--- config.mk ---
export PLATFORM = ihp-sg13g2
export DESIGN_NAME = muldiv_unit
export DESIGN_NICKNAME = d
export VERILOG_FILES = /design/src/rtl/muldiv_unit.sv
export SDC_FILE = /design/constraint.sdc
export NUM_CORES = 1
export LEC_CHECK = 0
export ABC_AREA = 0
export BUFFER_PORTS_ARGS = -buffer_cell sg13g2_buf_2
export CAP_MARGIN = 5
export CORE_AREA = 25 25 230 274
export CTS_CLUSTER_DIAMETER = 80
export DETAILED_ROUTE_END_ITERATION = 12
export DIE_AREA = 0 0 255 299
export GPL_TIMING_DRIVEN = 0
export PLACE_DENSITY = 0.85
export SLEW_MARGIN = 10
export SYNTH_ARGS = -nofsm -noshare
export SYNTH_HDL_FRONTEND = slang
export SYNTH_SLANG_ARGS = --single-unit
--- constraint.sdc ---
create_clock -name clk_I -period 5.1 [get_ports clk_I]
set_input_delay 0.51 -clock clk_I [delete_from_list [all_inputs] [get_ports clk_I]]
set_output_delay 0.51 -clock clk_I [all_outputs]
set_load 0.005 [all_outputs]
--- src/rtl/muldiv_unit.sv ---
// Iterative multiply/divide unit: shift-add multiply and restoring divide on operand
// magnitudes, one iteration per cycle, with a fast path for divide-by-zero and signed overflow.
module muldiv_unit #(
    parameter int XLEN = 32
) (
    input  logic            clk_I,
    input  logic            rst_I,
    input  logic            valid_I,
    input  logic [2:0]      op_I,
    input  logic [XLEN-1:0] regA_I,
    input  logic [XLEN-1:0] regB_I,
    input  logic            kill_I,
    output logic            ready_O,
    output logic            valid_O,
    output logic [XLEN-1:0] result_O
);
    localparam int CW = $clog2(XLEN);
    localparam logic [CW-1:0] LAST = CW'(XLEN - 1);

    typedef enum logic [1:0] {IDLE, CALC, FIX, DONE} state_t;

    state_t            state;
    logic [CW-1:0]     count;
    logic [2:0]        op_q;
    logic [XLEN-1:0]   opnd;
    logic [XLEN-1:0]   res_q;
    logic [2*XLEN-1:0] acc;
    logic              neg_q;
    logic              neg_r;

    logic              is_div, sgn_a, sgn_b, a_neg, b_neg, div_zero, div_ovf;
    logic [XLEN-1:0]   a_mag_in, b_mag_in, fast_res;

    always_comb begin
        is_div   = op_I[2];
        sgn_a    = (op_I == 3'b001) || (op_I == 3'b010) || (op_I == 3'b100) || (op_I == 3'b110);
        sgn_b    = (op_I == 3'b001) || (op_I == 3'b100) || (op_I == 3'b110);
        a_neg    = sgn_a && regA_I[XLEN-1];
        b_neg    = sgn_b && regB_I[XLEN-1];
        a_mag_in = a_neg ? -regA_I : regA_I;
        b_mag_in = b_neg ? -regB_I : regB_I;
        div_zero = is_div && (regB_I == '0);
        div_ovf  = is_div && !op_I[0] && (regA_I == {1'b1, {(XLEN-1){1'b0}}}) && (regB_I == '1);
        if (div_zero) fast_res = op_I[1] ? regA_I : '1;
        else          fast_res = op_I[1] ? '0 : regA_I;
    end

    // acc holds {high, low} of the product for multiply and {remainder, quotient} for divide
    logic [XLEN:0]     mul_sum, div_diff;
    logic [XLEN-1:0]   new_rem;
    logic              qbit;
    logic [2*XLEN-1:0] mul_next, div_next, prod_s;
    logic [XLEN-1:0]   quo, rem, fix_res;

    always_comb begin
        mul_sum  = {1'b0, acc[2*XLEN-1:XLEN]} + {1'b0, (acc[0] ? opnd : {XLEN{1'b0}})};
        mul_next = {mul_sum, acc[XLEN-1:1]};
        div_diff = acc[2*XLEN-1:XLEN-1] - {1'b0, opnd};
        qbit     = !div_diff[XLEN];
        new_rem  = qbit ? div_diff[XLEN-1:0] : acc[2*XLEN-2:XLEN-1];
        div_next = {new_rem, acc[XLEN-2:0], qbit};
        prod_s   = neg_q ? -acc : acc;
        quo      = acc[XLEN-1:0];
        rem      = acc[2*XLEN-1:XLEN];
        case (op_q)
            3'b000:                 fix_res = prod_s[XLEN-1:0];
            3'b001, 3'b010, 3'b011: fix_res = prod_s[2*XLEN-1:XLEN];
            3'b100:                 fix_res = neg_q ? -quo : quo;
            3'b101:                 fix_res = quo;
            3'b110:                 fix_res = neg_r ? -rem : rem;
            default:                fix_res = rem;
        endcase
    end

    assign ready_O = (state == IDLE);

    // result_O is only loaded on the DONE->IDLE edge so a kill in DONE leaves it untouched
    always_ff @(posedge clk_I or posedge rst_I) begin
        if (rst_I) begin
            state    <= IDLE;
            count    <= '0;
            op_q     <= '0;
            opnd     <= '0;
            res_q    <= '0;
            acc      <= '0;
            neg_q    <= 1'b0;
            neg_r    <= 1'b0;
            valid_O  <= 1'b0;
            result_O <= '0;
        end else begin
            valid_O <= 1'b0;
            if (kill_I) begin
                state <= IDLE;
            end else begin
                case (state)
                    IDLE: if (valid_I) begin
                        op_q  <= op_I;
                        count <= '0;
                        neg_q <= a_neg ^ b_neg;
                        neg_r <= a_neg;
                        opnd  <= is_div ? b_mag_in : a_mag_in;
                        acc   <= {{XLEN{1'b0}}, (is_div ? a_mag_in : b_mag_in)};
                        if (div_zero || div_ovf) begin
                            res_q <= fast_res;
                            state <= DONE;
                        end else begin
                            state <= CALC;
                        end
                    end
                    CALC: begin
                        acc   <= op_q[2] ? div_next : mul_next;
                        count <= count + 1'b1;
                        if (count == LAST) state <= FIX;
                    end
                    FIX: begin
                        res_q <= fix_res;
                        state <= DONE;
                    end
                    default: begin
                        result_O <= res_q;
                        valid_O  <= 1'b1;
                        state    <= IDLE;
                    end
                endcase
            end
        end
    end
endmodule
==> results summary, run 1 <==
The total routed wire length on the Metal2 layer came out at 40.1 mm. The detail-routed via count per cell is 7.42. The effective utilization at floorplan is 0.643. The flow ran to the end, but the final reports show violations. The critical path required time is 5.35 ns. The final number of max-transition violations is 0. The max-fanout violation count came out at 1. The count of buffers inserted at the top-level ports came out at 64. After the flow finishes, the layout carries non-filler instances totaling 2,954. The final layout net count came out at between 3,000 and 4,000. The mapped netlist covers roughly 32,000 um^2. Setup slack closes at 0.811 ns.

Entering global routing, the biggest net connects 17 pins. The number of instances in the synthesized netlist is 2,611. The mean area per synthesized cell came out at 12.4 um^2.

The via count of the first global-routing pass was 20,200. The amount of wire on Metal4 after detailed routing is 21.8 mm. The total number of yosys warnings is 1. The total chip power is 0.00743 W. The number of detailed-routing iterations run before antenna repair is 5.

Across all hold checks on the routed design, the worst slack comes to 0.298 ns. The worst-skew pair later-pin latency came out at around 0.38 ns. Relative to the synthesized area, the layout overhead comes to 11.6%. The die boundary height came out at between 200 and 300 um. On the critical path the largest part of the delay comes from buffers and inverters. The initial antenna violation count is 0. The deepest level of the CTS H-tree is 5.

The worst setup path is launched from a flip-flop. After clock tree synthesis, the repair step resized 0 gates. The total power density per cell area came out at 206 nW/um^2. The count of endpoints failing hold in the final timing report is 0.

The aggregate routed wire length is between 100 and 150 mm. Setup repair after global routing left no endpoint under its margin. The synthesis-stage register bit count is 173. For this run, the total global-route usage over all layers was measured as 0.173. The register clock-pin slew on the reported worst setup and hold paths came out at ~0.030 ns. The global-route wire length before repair came out at 150 mm. The number of violations of the max-capacitance limit came out at 0. The share of the cycle needed by the critical path after routing is 0.841. The die boundary width is 255 um. The time the worst path needs with I/O delays and setup came out at about 4.3 ns.

After filler insertion, the fill cell instance count of the layout stands at 2,425. The launching instance or port of the critical path is acc[0]. The count of pins on the block boundary came out at 105.

The worst hold path begins at res_q[17]. The row count came out at 65. The checks that failed: max-fanout violations. The final antenna-violating net count is 0.

The tree is rooted in a sg13g2_buf_8. The type of the worst setup path is reg -> reg. The DRC marker count from the first detailed-route iteration came out at 2,728. Among all flip-flop cells after synthesis, the most frequent one is sg13g2_dfrbpq_1. The distinct cell type count of the synthesized netlist came out at 34. The proportion of layout cells with a drive suffix above 1 came out at 0.0575.

Detailed placement finished with a half-perimeter wire length of 83.9 mm. By instance count, the cell type seen most on the critical path is sg13g2_buf_1. In this run the post-CTS setup repair buffer count came out at 0.

The number of nets handed over by synthesis was ~2,700. The sequential share of the synthesized area is 0.263. For this run, design rule violations remaining after detail routing come to 0.

In this run the worst path has a maximum fanout of 8. The number of buffers added to fix hold violations after cts is 0. In the final layout, the multi-input gates occupy 20,400 um^2. Derived from the worst setup path, the maximum achievable clock frequency is 233 MHz. The type of the worst min-delay path is reg -> reg. The area taken by flip-flops and latches came out at 8480 um^2. The worst setup timing slack at the placement stage came out at 1.02 ns. The worst relative slew slack is 0.694.

The total number of tap cells came out at 0. The type of destination of the critical path is a flip-flop. The area of the core came out at 50,200 um^2. The wire length on Metal3 is ~40 mm. Walking the worst path, the cells encountered are buf_4, buf_1, buf_1, buf_1, buf_1, buf_1, buf_1, buf_1, buf_1, buf_1, buf_2, buf_1, buf_1, buf_1, buf_1, buf_1, nand3b_1, xnor2_1, a22oi_1, o21ai_1. The total congestion overflow after global routing came out at 0.

The average routed wire per standard cell came out at 34.5 um. In the final timing run, aggregate negative setup slack is 0 ns. In this run the static leakage power is 1100 nW.

Setup violations remaining at the end of the flow were counted as 0. TritonCTS built the clock tree. On the worst path, the slowest cell contributes a delay of 0.31 ns. The critical path buffer and inverter count came out at 16. The slew at the pin closest to its max-slew limit came out at around 0.77 ns. The number of cells in the design after placement is 2,892. For this design, the sink count on the clock tree is 173. The peak ir drop on the vdd network is 5.24 mV. The total CTS buffers is 49. The longest clock path from root to sink contains 3 buffers. The antenna diode instance count is 0. The last weighted congestion value of the routability-driven placer came out at 0.590. Between clock sinks in the finished design, the worst skew comes to about 0.0075 ns. For the worst setup path, the data arrival time is around 4.5 ns. The die covers between 70,000 and 80,000 um^2.

The number of vias in the routed layout came out at 21,900. Among all stages on the critical path, the largest delay is contributed by sg13g2_buf_1. The launch point of the worst reg-to-reg path is acc[0].
[layout make-up]
| class | count | share of cell area |
|---|---|---|
| multi-input combinational | 1992 | 0.566 |
| timing repair buffer | 281 | 0.0599 |
| sequential | 173 | 0.235 |
| clock inverter | 13 | 0.00196 |
| clock buffer | 49 | 0.0418 |
| inverter | 88 | 0.0133 |
| buffer | 358 | 0.0819 |
[cells in the mapped netlist (all sizes together) (29+ instances only)]
master,n,area [um^2]
or2,32,290
nand3,76,689
a21o,65,826
nor2,199,1450
dfrbpq,173,8480
xor2,63,914
xnor2,140,2030
mux2,104,1890
o21ai,353,3200
nor2b,43,390
a21oi,198,1800
nor3,71,659
a221oi,62,900
nand2,303,2200
inv,88,479
a22oi,63,683
nand2b,59,541
nor4,40,501
buf,358,2950
nand4,29,316
[cells in the final DEF (no fill, tap or decap), types with 20 or more instances in the layout]
master           netlist  final
sg13g2_nand3b_1       20     20
sg13g2_and2_1         28     28
sg13g2_mux2_1        104    104
sg13g2_nand4_1        29     29
sg13g2_a22oi_1        63     63
sg13g2_buf_8           7     40
sg13g2_nand2_1       303    303
sg13g2_nor2b_1        43     43
sg13g2_a21oi_1       198    198
sg13g2_nor3_1         69     69
sg13g2_nor2_1        198    198
sg13g2_nand2b_1       58     58
sg13g2_xor2_1         63     63
sg13g2_inv_1          88    101
sg13g2_a21o_1         65     65
sg13g2_buf_2          21     85
sg13g2_dfrbpq_1      173    173
sg13g2_a221oi_1       62     62
sg13g2_buf_1         311    528
sg13g2_o21ai_1       353    353
sg13g2_nor4_1         34     34
sg13g2_or2_1          32     32
sg13g2_nand3_1        76     76
sg13g2_xnor2_1       140    140
[power breakdown]
| group | internal (W) | switching, W |
|---|---|---|
| combinational | 0.00130 | 0.00232 |
| sequential | 0.00230 | 0.0000780 |
| clock | 0.000940 | 0.000497 |
[kinds of logic after synthesis]
kind of cell,count (synthesis),share of synthesized area
AOI/OAI and AO/OA,741,0.229
xor gates and xnor gates,203,0.0913
DFF,173,0.263
muxes,104,0.0585
and+or+nand+nor,944,0.252
buffers and inverters,446,0.106
[metal layers]
layer,part of all wire,global-route usage
Metal3,0.39,0.237
Metal5,0.0063,0
Metal2,0.39,0.410
Metal4,0.21,0.0721
[worst register-to-register path, delay by kind of cell (launching register included)]
family	cells	stage delay, ns
buf+inv	16	3.52
xor+xnor	1	0.12
flops	1	0.18
simple gates	1	0.17
compound gates	2	0.16
[through the flow]
step | utilization | cell area [um^2]
2_1_floorplan | - | 32300
3_5_place_dp | 0.685 | 34400
5_1_grt | 0.717 | 36000
6_report | 0.717 | 36000
3_3_place_gp | 0.654 | 32900
4_1_cts | 0.717 | 36000
[registers in the layout, summed over array words and instances, names as in the netlist]
name / flops
state: 2
op_q: 3
opnd: 32
acc: 64
neg_r: 1
result_O: 32
res_q: 32
count: 5
neg_q: 1
valid_O: 1
[worst paths after layout]
check	endpoint	slack, ns	cells past startpoint
max in group asynchronous	opnd[30]	3.37	8
hold / removal	res_q[17]	0.30	2
setup reg to reg	acc[34]	0.81	20
hold reg to reg	res_q[17]	0.30	2
setup / recovery	acc[34]	0.81	20
min in group asynchronous	opnd[28]	0.56	3
Note: power is estimated with default switching activity, not from simulation.
==> run 2, diff against run 1 <==
- ABC_AREA: 0 -> 1
- CORE_AREA: 25 25 230 274 -> 25 25 235 280
- DIE_AREA: 0 0 255 299 -> 0 0 260 305
- PLACE_DENSITY: 0.85 -> 0.8
- clock period: 5.1 -> 3.9 ns (I/O delays scaled with it)
==> run 2 against run 1 <==
  * The flow finishes with violations (max-fanout violations, negative setup slack)
  * Worst hold slack worse by 0.077 ns
  * Sequential share of layout area is 0.32 points higher
  * Routed wire length is 1.6% lower
  * Clock skew is 0.0089 ns higher
  * Via count is 3.1% lower
  * Worst setup slack worse by 1.0 ns
  * Clock power is 31% higher
  * Critical path depth is 16 higher
  * Register-to-register slack worse by 1.0 ns
  * Synthesized cell count is 1.3% lower
  * First-iteration DRC count is 1.7% lower
  * Area after synthesis is 7.6% lower
==> results summary, run 2 <==
The run finished, with violations left. The final reports fail on max-fanout violations, negative setup slack. The slew at the pin closest to its max-slew limit came out at 0.544 ns (-0.224 ns). Setup repair after global routing could not meet its margin everywhere. The number of detailed-routing iterations run before antenna repair is 5 (unchanged). The share of the cycle needed by the critical path after routing came out at 1.05 (+0.208). The fmax is 245 MHz (+4.9%). By startpoint and endpoint, the worst setup path is classified as reg -> reg. The setup-violating endpoint count in the final report is 27 (+27). Among all flip-flop cells after synthesis, the most frequent one is sg13g2_dfrbpq_1. The total number of yosys warnings is 1 (unchanged). The CTS tree is done. The worst relative slew slack came out at 0.783 (+0.0893). The max-fanout violation count is 1 (unchanged). The count of endpoints failing hold in the final timing report came out at 0 (unchanged). The detail-routed via count per cell came out at 6.93 (-6.6%). The total CTS buffers is 49 (unchanged).

The total power density per cell area is 363 nW/um^2 (+76%). The cell area after technology mapping is 29,800 um^2 (-7.6%). The portion of synthesized cell area occupied by the leading cell type is 0.284 (+0.0215). The effective utilization at floorplan is 0.563 (-0.0796). The multi-input combinational cell area is 17,500 um^2 (-14%). After synthesis, the most frequently instantiated cells are 411 x sg13g2_nand2_1, 295 x sg13g2_o21ai_1, 280 x sg13g2_a21oi_1, 257 x sg13g2_nor2_1, 254 x sg13g2_inv_1. The final setup TNS is -1.59 ns (-1.59 ns). The fraction of power consumed by combinational cells is 0.562 (+0.075). The register clock-pin slew on the reported worst setup and hold paths is 0.03 ns (about the same).

The die boundary width came out at 260 um (+2.0%). The count of pins on the block boundary came to 105 (unchanged). The area growth from synthesis to layout came out at 19.2%. The register with the most flip-flops in the final layout is acc. The power share of the clock group came out at 0.146 (-0.047). The die area is 79,300 um^2 (+4.0%).

On the critical path the largest part of the delay comes from simple AND/OR/NAND/NOR gates. The endpoint arrival time on the critical path is 4.34 ns (-0.20 ns). The proportion of layout cells with a drive suffix above 1 was 0.113 (+0.0550). The peak ir drop on the vdd network is 7.89 mV (+50%). The power dissipated by switching net loads is 0.00569 W (+97%). The number of vias in the routed layout is 21,200 (-3.1%). The final-layout fill cell count came out at 2,689 (+11%).

Yosys attributes the largest share of cell area to sg13g2_dfrbpq_1 28%, sg13g2_nand2_1 10%, sg13g2_o21ai_1 9.0%. The detailed placement HPWL is 76.8 mm (-8.5%). Counting stages on the worst path, the most repeated cell is sg13g2_nor2_2. The row count came out at 67 (+3.1%). The initial antenna violation count came out at 0 (unchanged). The mean area per synthesized cell came out at 11.6 um^2 (-6.4%). The cell-internal power is 0.00721 W (+59%). The via count of the first global-routing pass is 19,000 (-6.0%). The aggregate routed wire length is 100 mm (-1.6%). The synthesis-stage register bit count is 173 (unchanged).

The count of buffers inserted at the top-level ports is 85 (+33%). The post-synthesis net count is 2,649 (-1.2%). The number of sinks on the clock net came out at 173 (unchanged).

The post-route clock skew came to 0.0164 ns (+0.00888 ns). The worst setup path is captured at a flip-flop. The area of the core came out at 53,000 um^2 (+5.5%). In the layout the commonest cells are 489 x sg13g2_buf_1, 404 x sg13g2_nand2_1, 295 x sg13g2_o21ai_1. The worst hold slack after final layout is 0.221 ns (-0.0767 ns).

The buffer levels on the longest clock path came to 3 (unchanged). The largest net degree at the start of global routing is 17 (unchanged). The distinct cell type count of the synthesized netlist is 37 (+8.8%).

The library cell with the largest summed area after synthesis is sg13g2_dfrbpq_1. The deepest level of the CTS H-tree is 5 (unchanged). For this design, the slowest cell found on the critical path is sg13g2_nand4_1. The number of violations of the max-capacitance limit came out at 0 (unchanged). The number of non-filler instances in the completed layout is 3,065 (+3.8%). The total number of tap cells is 0 (unchanged). The total congestion overflow after global routing was 0 (unchanged). The number of instances in the synthesized netlist came out at 2,578 (-1.3%). The part of the total power dissipated in sequential elements is 0.292 (-0.027). The average routed wire per standard cell was 32.7 um (-5.2%). By instance count, the leading cell after synthesis is sg13g2_nand2_1. The number of flip-flops under the largest register name came to 64 (unchanged). The total leakage power is 1320 nW (+20%).

The critical path buffer and inverter count is 6 (-10). The last weighted congestion value of the routability-driven placer was 0.618 (+4.6%). The utilization of the core after routing is 0.671 (-0.0458). The worst setup path is launched from a flip-flop. The final antenna-violating net count came to 0 (unchanged). The final layout net count is 3,125 (+3.7%). The library cell used most frequently in the layout, excluding fill and tap cells, is sg13g2_buf_1. The worst-path maximum fanout was 5 (-3). The worst setup timing slack at the placement stage was -0.774 ns (-1.79 ns). The area taken by flip-flops and latches was 8480 um^2 (about the same). The critical path required time came out at 4.15 ns (-1.20 ns).

The least setup slack across all paths after layout came out at -0.189 ns (-1.00 ns). The die boundary height is 305 um (+2.0%). The antenna diode instance count is 0 (unchanged). The sequential share of the synthesized area came out at 0.284 (+0.0215).

The number of cells in the design after placement is 2,826 (-2.3%). The global-route wire length before repair came out at 140 mm (-6.8%). The worst stage delay on the critical path is 0.45 ns (+0.14 ns). The global-route usage over all layers was 0.155 (-0.0181).

The fraction of power spent switching nets is 0.441 (+0.0520). The worst-skew pair later-pin latency was 0.39 ns (about the same). The DRC marker count from the first detailed-route iteration is 2,681 (-1.7%). The time the worst path needs with I/O delays and setup came out at 4.09 ns (-0.200 ns). The type of the worst min-delay path is in -> reg. The cell sitting at the root of the clock tree is a sg13g2_buf_8. The final number of max-transition violations was 0 (unchanged). The count of unresolved DRC violations after routing is 0 (unchanged).
-- run 2: cell types whose count changed after synthesis, moves of 52 or more --
cell,change
sg13g2_inv_1,+166
sg13g2_buf_1,-138
sg13g2_nand2_1,+108
sg13g2_mux2_1,-101
sg13g2_a21oi_1,+82
sg13g2_nand3_1,+74
sg13g2_a21o_1,-59
sg13g2_nor2_1,+59
sg13g2_o21ai_1,-58
sg13g2_a221oi_1,-52
-- run 2: cell type report --
class / count / share of cell area
Timing Repair Buffer: 429 / 0.108
Sequential cell: 173 / 0.238
Buffer: 229 / 0.0711
Clock inverter: 13 / 0.00199
Clock buffer: 49 / 0.0423
Inverter: 276 / 0.0461
Multi-Input combinational cell: 1896 / 0.492
-- run 2: path summary, 6_finish.rpt --
kind / slack, ns / endpoint / start / depth (start not counted)
setup / recovery: -0.19 / res_q[27] / acc[0] / 36
max in group asynchronous: 2.24 / acc[23] / rst_I / 7
hold / removal: 0.22 / op_q[0] / op_I[0] / 3
min in group asynchronous: 0.56 / acc[52] / rst_I / 3
setup reg to reg: -0.19 / res_q[27] / acc[0] / 36
hold reg to reg: 0.30 / result_O[24] / res_q[24] / 2
-- run 2: metal layers --
layer / wire length (um) / GRT usage / vias to the layer above / part of all wire
Metal1: - / - / 9588 / -
Metal3: 39100 / 0.220 / 1893 / 0.39
Metal5: 1010 / 0.00125 / - / 0.010
Metal4: 20700 / 0.0704 / 148 / 0.21
Metal2: 39600 / 0.350 / 9609 / 0.39
-- run 2: kinds of logic after synthesis --
logic type / Yosys count / synth area share
flops: 173 / 0.284
buf+inv: 509 / 0.135
simple gates: 1076 / 0.298
xor+xnor: 135 / 0.0657
mux: 3 / 0.00182
compound gates: 682 / 0.215
-- run 2: power groups by stage --
stage	Clock [W]	Combinational (W)	Sequential, W
floorplan	0	0.00445	0.00367
global placement	0	0.00611	0.00378
finish	0.00188	0.00725	0.00377
CTS	0.00187	0.00666	0.00374
global route	0.00195	0.00778	0.00380
detailed placement	0	0.00657	0.00376
-- run 2: stage by stage --
stage,total power (W),instance area [um^2]
global route,0.0135,35600
detailed placement,0.0103,31800
finish,0.0129,35600
CTS,0.0123,34300
global placement,0.00989,30600
floorplan,0.00812,29800
-- run 2: repair_timing --
item / CTS / global route
resized for setup: 22 / 108
setup buffers: 120 / 95
hold buffers: 0 / 0
gates cloned: 0 / 0
setup endpoints to repair: 49 / 65
pin swaps: 17 / 56
-- run 2: tightest hold or removal path, cell delays in order --
cell and delay [ns]:
sg13g2_buf_8 0.07, sg13g2_nand2_1 0.06, sg13g2_o21ai_1 0.04
==> run 3, diff against run 2 <==
- CORE_AREA: 25 25 235 280 -> 25 25 239 285
- DIE_AREA: 0 0 260 305 -> 0 0 264 310
- PLACE_DENSITY: 0.8 -> 0.77
==> run 3 against run 2 <==
  * The run still ends with max-fanout violations, negative setup slack unresolved
  * Worst hold slack worse by 0.0040 ns
  * Worst setup slack got worse by 0.12 ns
  * Global-route usage down 0.35 points
  * Clock skew is 0.0010 ns lower
  * Die area rose by 3.2%
  * Non-clock buffer count is 43 higher
  * Core utilization decreased by 1.6 points
  * Count of clock-buffer cells in the layout did not move
  * Largest cell class unchanged
  * Largest power group unchanged
==> results summary, run 3 (synthesis results as in run 2) <==
The total routed wire length on the Metal2 layer is 39.8 mm (+0.49%). The detail-routed via count per cell came out at 6.87 (-0.84%). The time the worst path needs with I/O delays and setup came out at 4.21 ns (+0.123 ns).

The utilization of the core after routing came out at 0.655 (-0.0158). The topmost layer with routed signal wires is Metal5. TritonCTS built the clock tree. The least setup slack across all paths after layout came to -0.312 ns (-0.123 ns). The global-route wire length before repair was 140 mm (+0.35%). The average routed wire per standard cell came out at 32.5 um (-0.77%). The type of the worst setup path is in -> reg. The critical path buffer and inverter count is 42 (+36).

The die boundary height was 310 um (+1.6%). The via count of the first global-routing pass came out at 19,300 (+1.4%). The setup-violating endpoint count in the final report is 38 (+41%). The endpoint arrival time on the critical path came to 4.45 ns (+0.11 ns). The initial antenna violation count came out at 0 (unchanged). The area taken by flip-flops and latches came out at 8480 um^2 (about the same). The largest net degree at the start of global routing was 17 (unchanged). The final-layout fill cell count is 2,823 (+5.0%).

The library cell used most frequently in the layout, excluding fill and tap cells, is sg13g2_buf_1. The post-route clock skew came out at 0.0153 ns (-0.00102 ns). The worst-path maximum fanout was 3 (-2).

The critical path required time came out at 4.14 ns (about the same). The number of detailed-routing iterations run before antenna repair was 5 (unchanged). The count of pins on the block boundary was 105 (unchanged). The die boundary width came out at 264 um (+1.5%). The total CTS buffers was 49 (unchanged). The antenna diode instance count was 0 (unchanged). The worst-skew pair later-pin latency came out at 0.39 ns (about the same). The count of unresolved DRC violations after routing is 0 (unchanged). The number of buffers added to fix hold violations after cts was 0 (unchanged).

The number of non-filler instances in the completed layout was 3,108 (+1.4%). In this run the clock root is driven by a sg13g2_buf_8. The number of flip-flops under the largest register name was 64 (unchanged). The flow ran to the end, but the final reports show violations. The buffer levels on the longest clock path is 3 (unchanged). STA classifies the critical path startpoint as an input pin.

The worst setup timing slack at the placement stage is -0.828 ns (-0.0533 ns). The detailed placement HPWL is 77.1 mm (+0.49%). Setup repair after global routing could not meet its margin everywhere.

The aggregate routed wire length came out at 101 mm (+0.62%). The critical path's slowest cell is sg13g2_or2_1. The total number of tap cells came out at 0 (unchanged). The amount of wire on Metal4 after detailed routing came out at 20.3 mm (-1.8%). The fmax came out at 237 MHz (-2.9%).

The effective utilization at floorplan came out at 0.545 (-0.0183). The final layout net count came out at 3,168 (+1.4%). The die area came out at 81,800 um^2 (+3.2%). The DRC marker count from the first detailed-route iteration is 2,391 (-11%). The area of the core came to 54,800 um^2 (+3.4%).

The kind of cell with the highest combined delay on the critical path is buffers and inverters. The number of violations of the max-capacitance limit is 0 (unchanged). The global-route usage over all layers came out at 0.152 (-0.00348). The number of cells in the design after placement came to 2,827 (+0.035%). The number of vias in the routed layout was 21,400 (+0.55%). The total power density per cell area came to 359 nW/um^2 (-0.93%). The peak ir drop on the vdd network came to 18.3 mV (+130%). The worst stage delay on the critical path came to 0.20 ns (-0.25 ns). The count of buffers inserted at the top-level ports came out at 85 (unchanged).

The final number of max-transition violations is 0 (unchanged). The last weighted congestion value of the routability-driven placer came to 0.595 (-3.7%). Leaving out fill and tap cells, the most frequent cells in the layout are 528 x sg13g2_buf_1, 405 x sg13g2_nand2_1, 295 x sg13g2_o21ai_1. The total congestion overflow after global routing came out at 0 (unchanged). Relative to the synthesized area, the layout overhead comes to 20.3%.

The tightest min-delay check is of the in -> reg type. The most numerous cell on the critical path is sg13g2_buf_1. The checks that failed: max-fanout violations, negative setup slack. The slew at the pin closest to its max-slew limit came to 0.555 ns (+0.0106 ns).

The worst relative slew slack is 0.779 (-0.00421). The wire length on Metal3 came out at 39.5 mm (+1.1%). STA classifies the critical path endpoint as a flip-flop. The register with the most flip-flops in the final layout is acc. The proportion of layout cells with a drive suffix above 1 came to 0.113 (+0.000373). The total leakage power came out at 1420 nW (+6.9%). The deepest level of the CTS H-tree was 5 (unchanged).

The share of the cycle needed by the critical path after routing is 1.08 (+0.0315). The final antenna-violating net count came out at 0 (unchanged). The number of sinks on the clock net was 173 (unchanged). The multi-input combinational cell area is 17,500 um^2 (+0.17%). The placement-stage cell area came to 31,800 um^2 (about the same).

The register clock-pin slew on the reported worst setup and hold paths came to 0.03 ns (about the same). The count of endpoints failing hold in the final timing report was 0 (unchanged). The final standard cell area without fillers is 35,900 um^2 (+0.92%). The max-fanout violation count is 1 (unchanged). The row count came to 68 (+1.5%).
run 3: cell type report:
type	count	share of cell area
multi-input combinational	1896	0.488
clock inverter	13	0.00197
buffer	230	0.0707
clock buffer	49	0.0419
inverter	276	0.0457
sequential	173	0.236
timing repair buffer	471	0.115
run 3: worst min-delay path, stage by stage:
cell	delay, ns
sg13g2_buf_16	0.06
sg13g2_nand2_1	0.04
sg13g2_nand3_1	0.06
run 3: metal layers:
metal | global-route usage | up-vias
Metal1 | - | 9681
Metal4 | 0.0663 | 170
Metal3 | 0.221 | 1890
Metal5 | 0.00165 | -
Metal2 | 0.335 | 9613
run 3: final timing paths:
kind | cells past startpoint | start | slack (ns) | endpoint
max in group asynchronous | 7 | rst_I | 2.33 | count[1]
max | 50 | regB_I[1] | -0.31 | acc[5]
min in group asynchronous | 5 | rst_I | 0.77 | res_q[4]
min reg2reg | 2 | res_q[23] | 0.30 | result_O[23]
max reg2reg | 48 | acc[2] | -0.27 | res_q[19]
min | 3 | regB_I[0] | 0.22 | opnd[0]
run 3: timing repair:
item	CTS	global route
gates resized for setup	23	118
pin swaps	22	57
setup buffers	123	149
endpoints found under the setup margin	49	64
run 3: report_power, final:
group / switching (W) / internal, W
combinational: 0.00476 / 0.00249
sequential: 0.000289 / 0.00347
clock: 0.000652 / 0.00123
total: 0.00570 / 0.00719
run 3: metrics by stage:
stage | total power [W] | hold WS (ns) | TNS, ns
2_1_floorplan | 0.00812 | 0.267 | 0
5_1_grt | 0.0136 | 0.216 | -11.18
4_1_cts | 0.0123 | 0.198 | 0
3_5_place_dp | 0.0104 | 0.291 | -24.21
6_report | 0.0129 | 0.217 | -5.38
3_3_place_gp | 0.00992 | 0.286 | -154.39
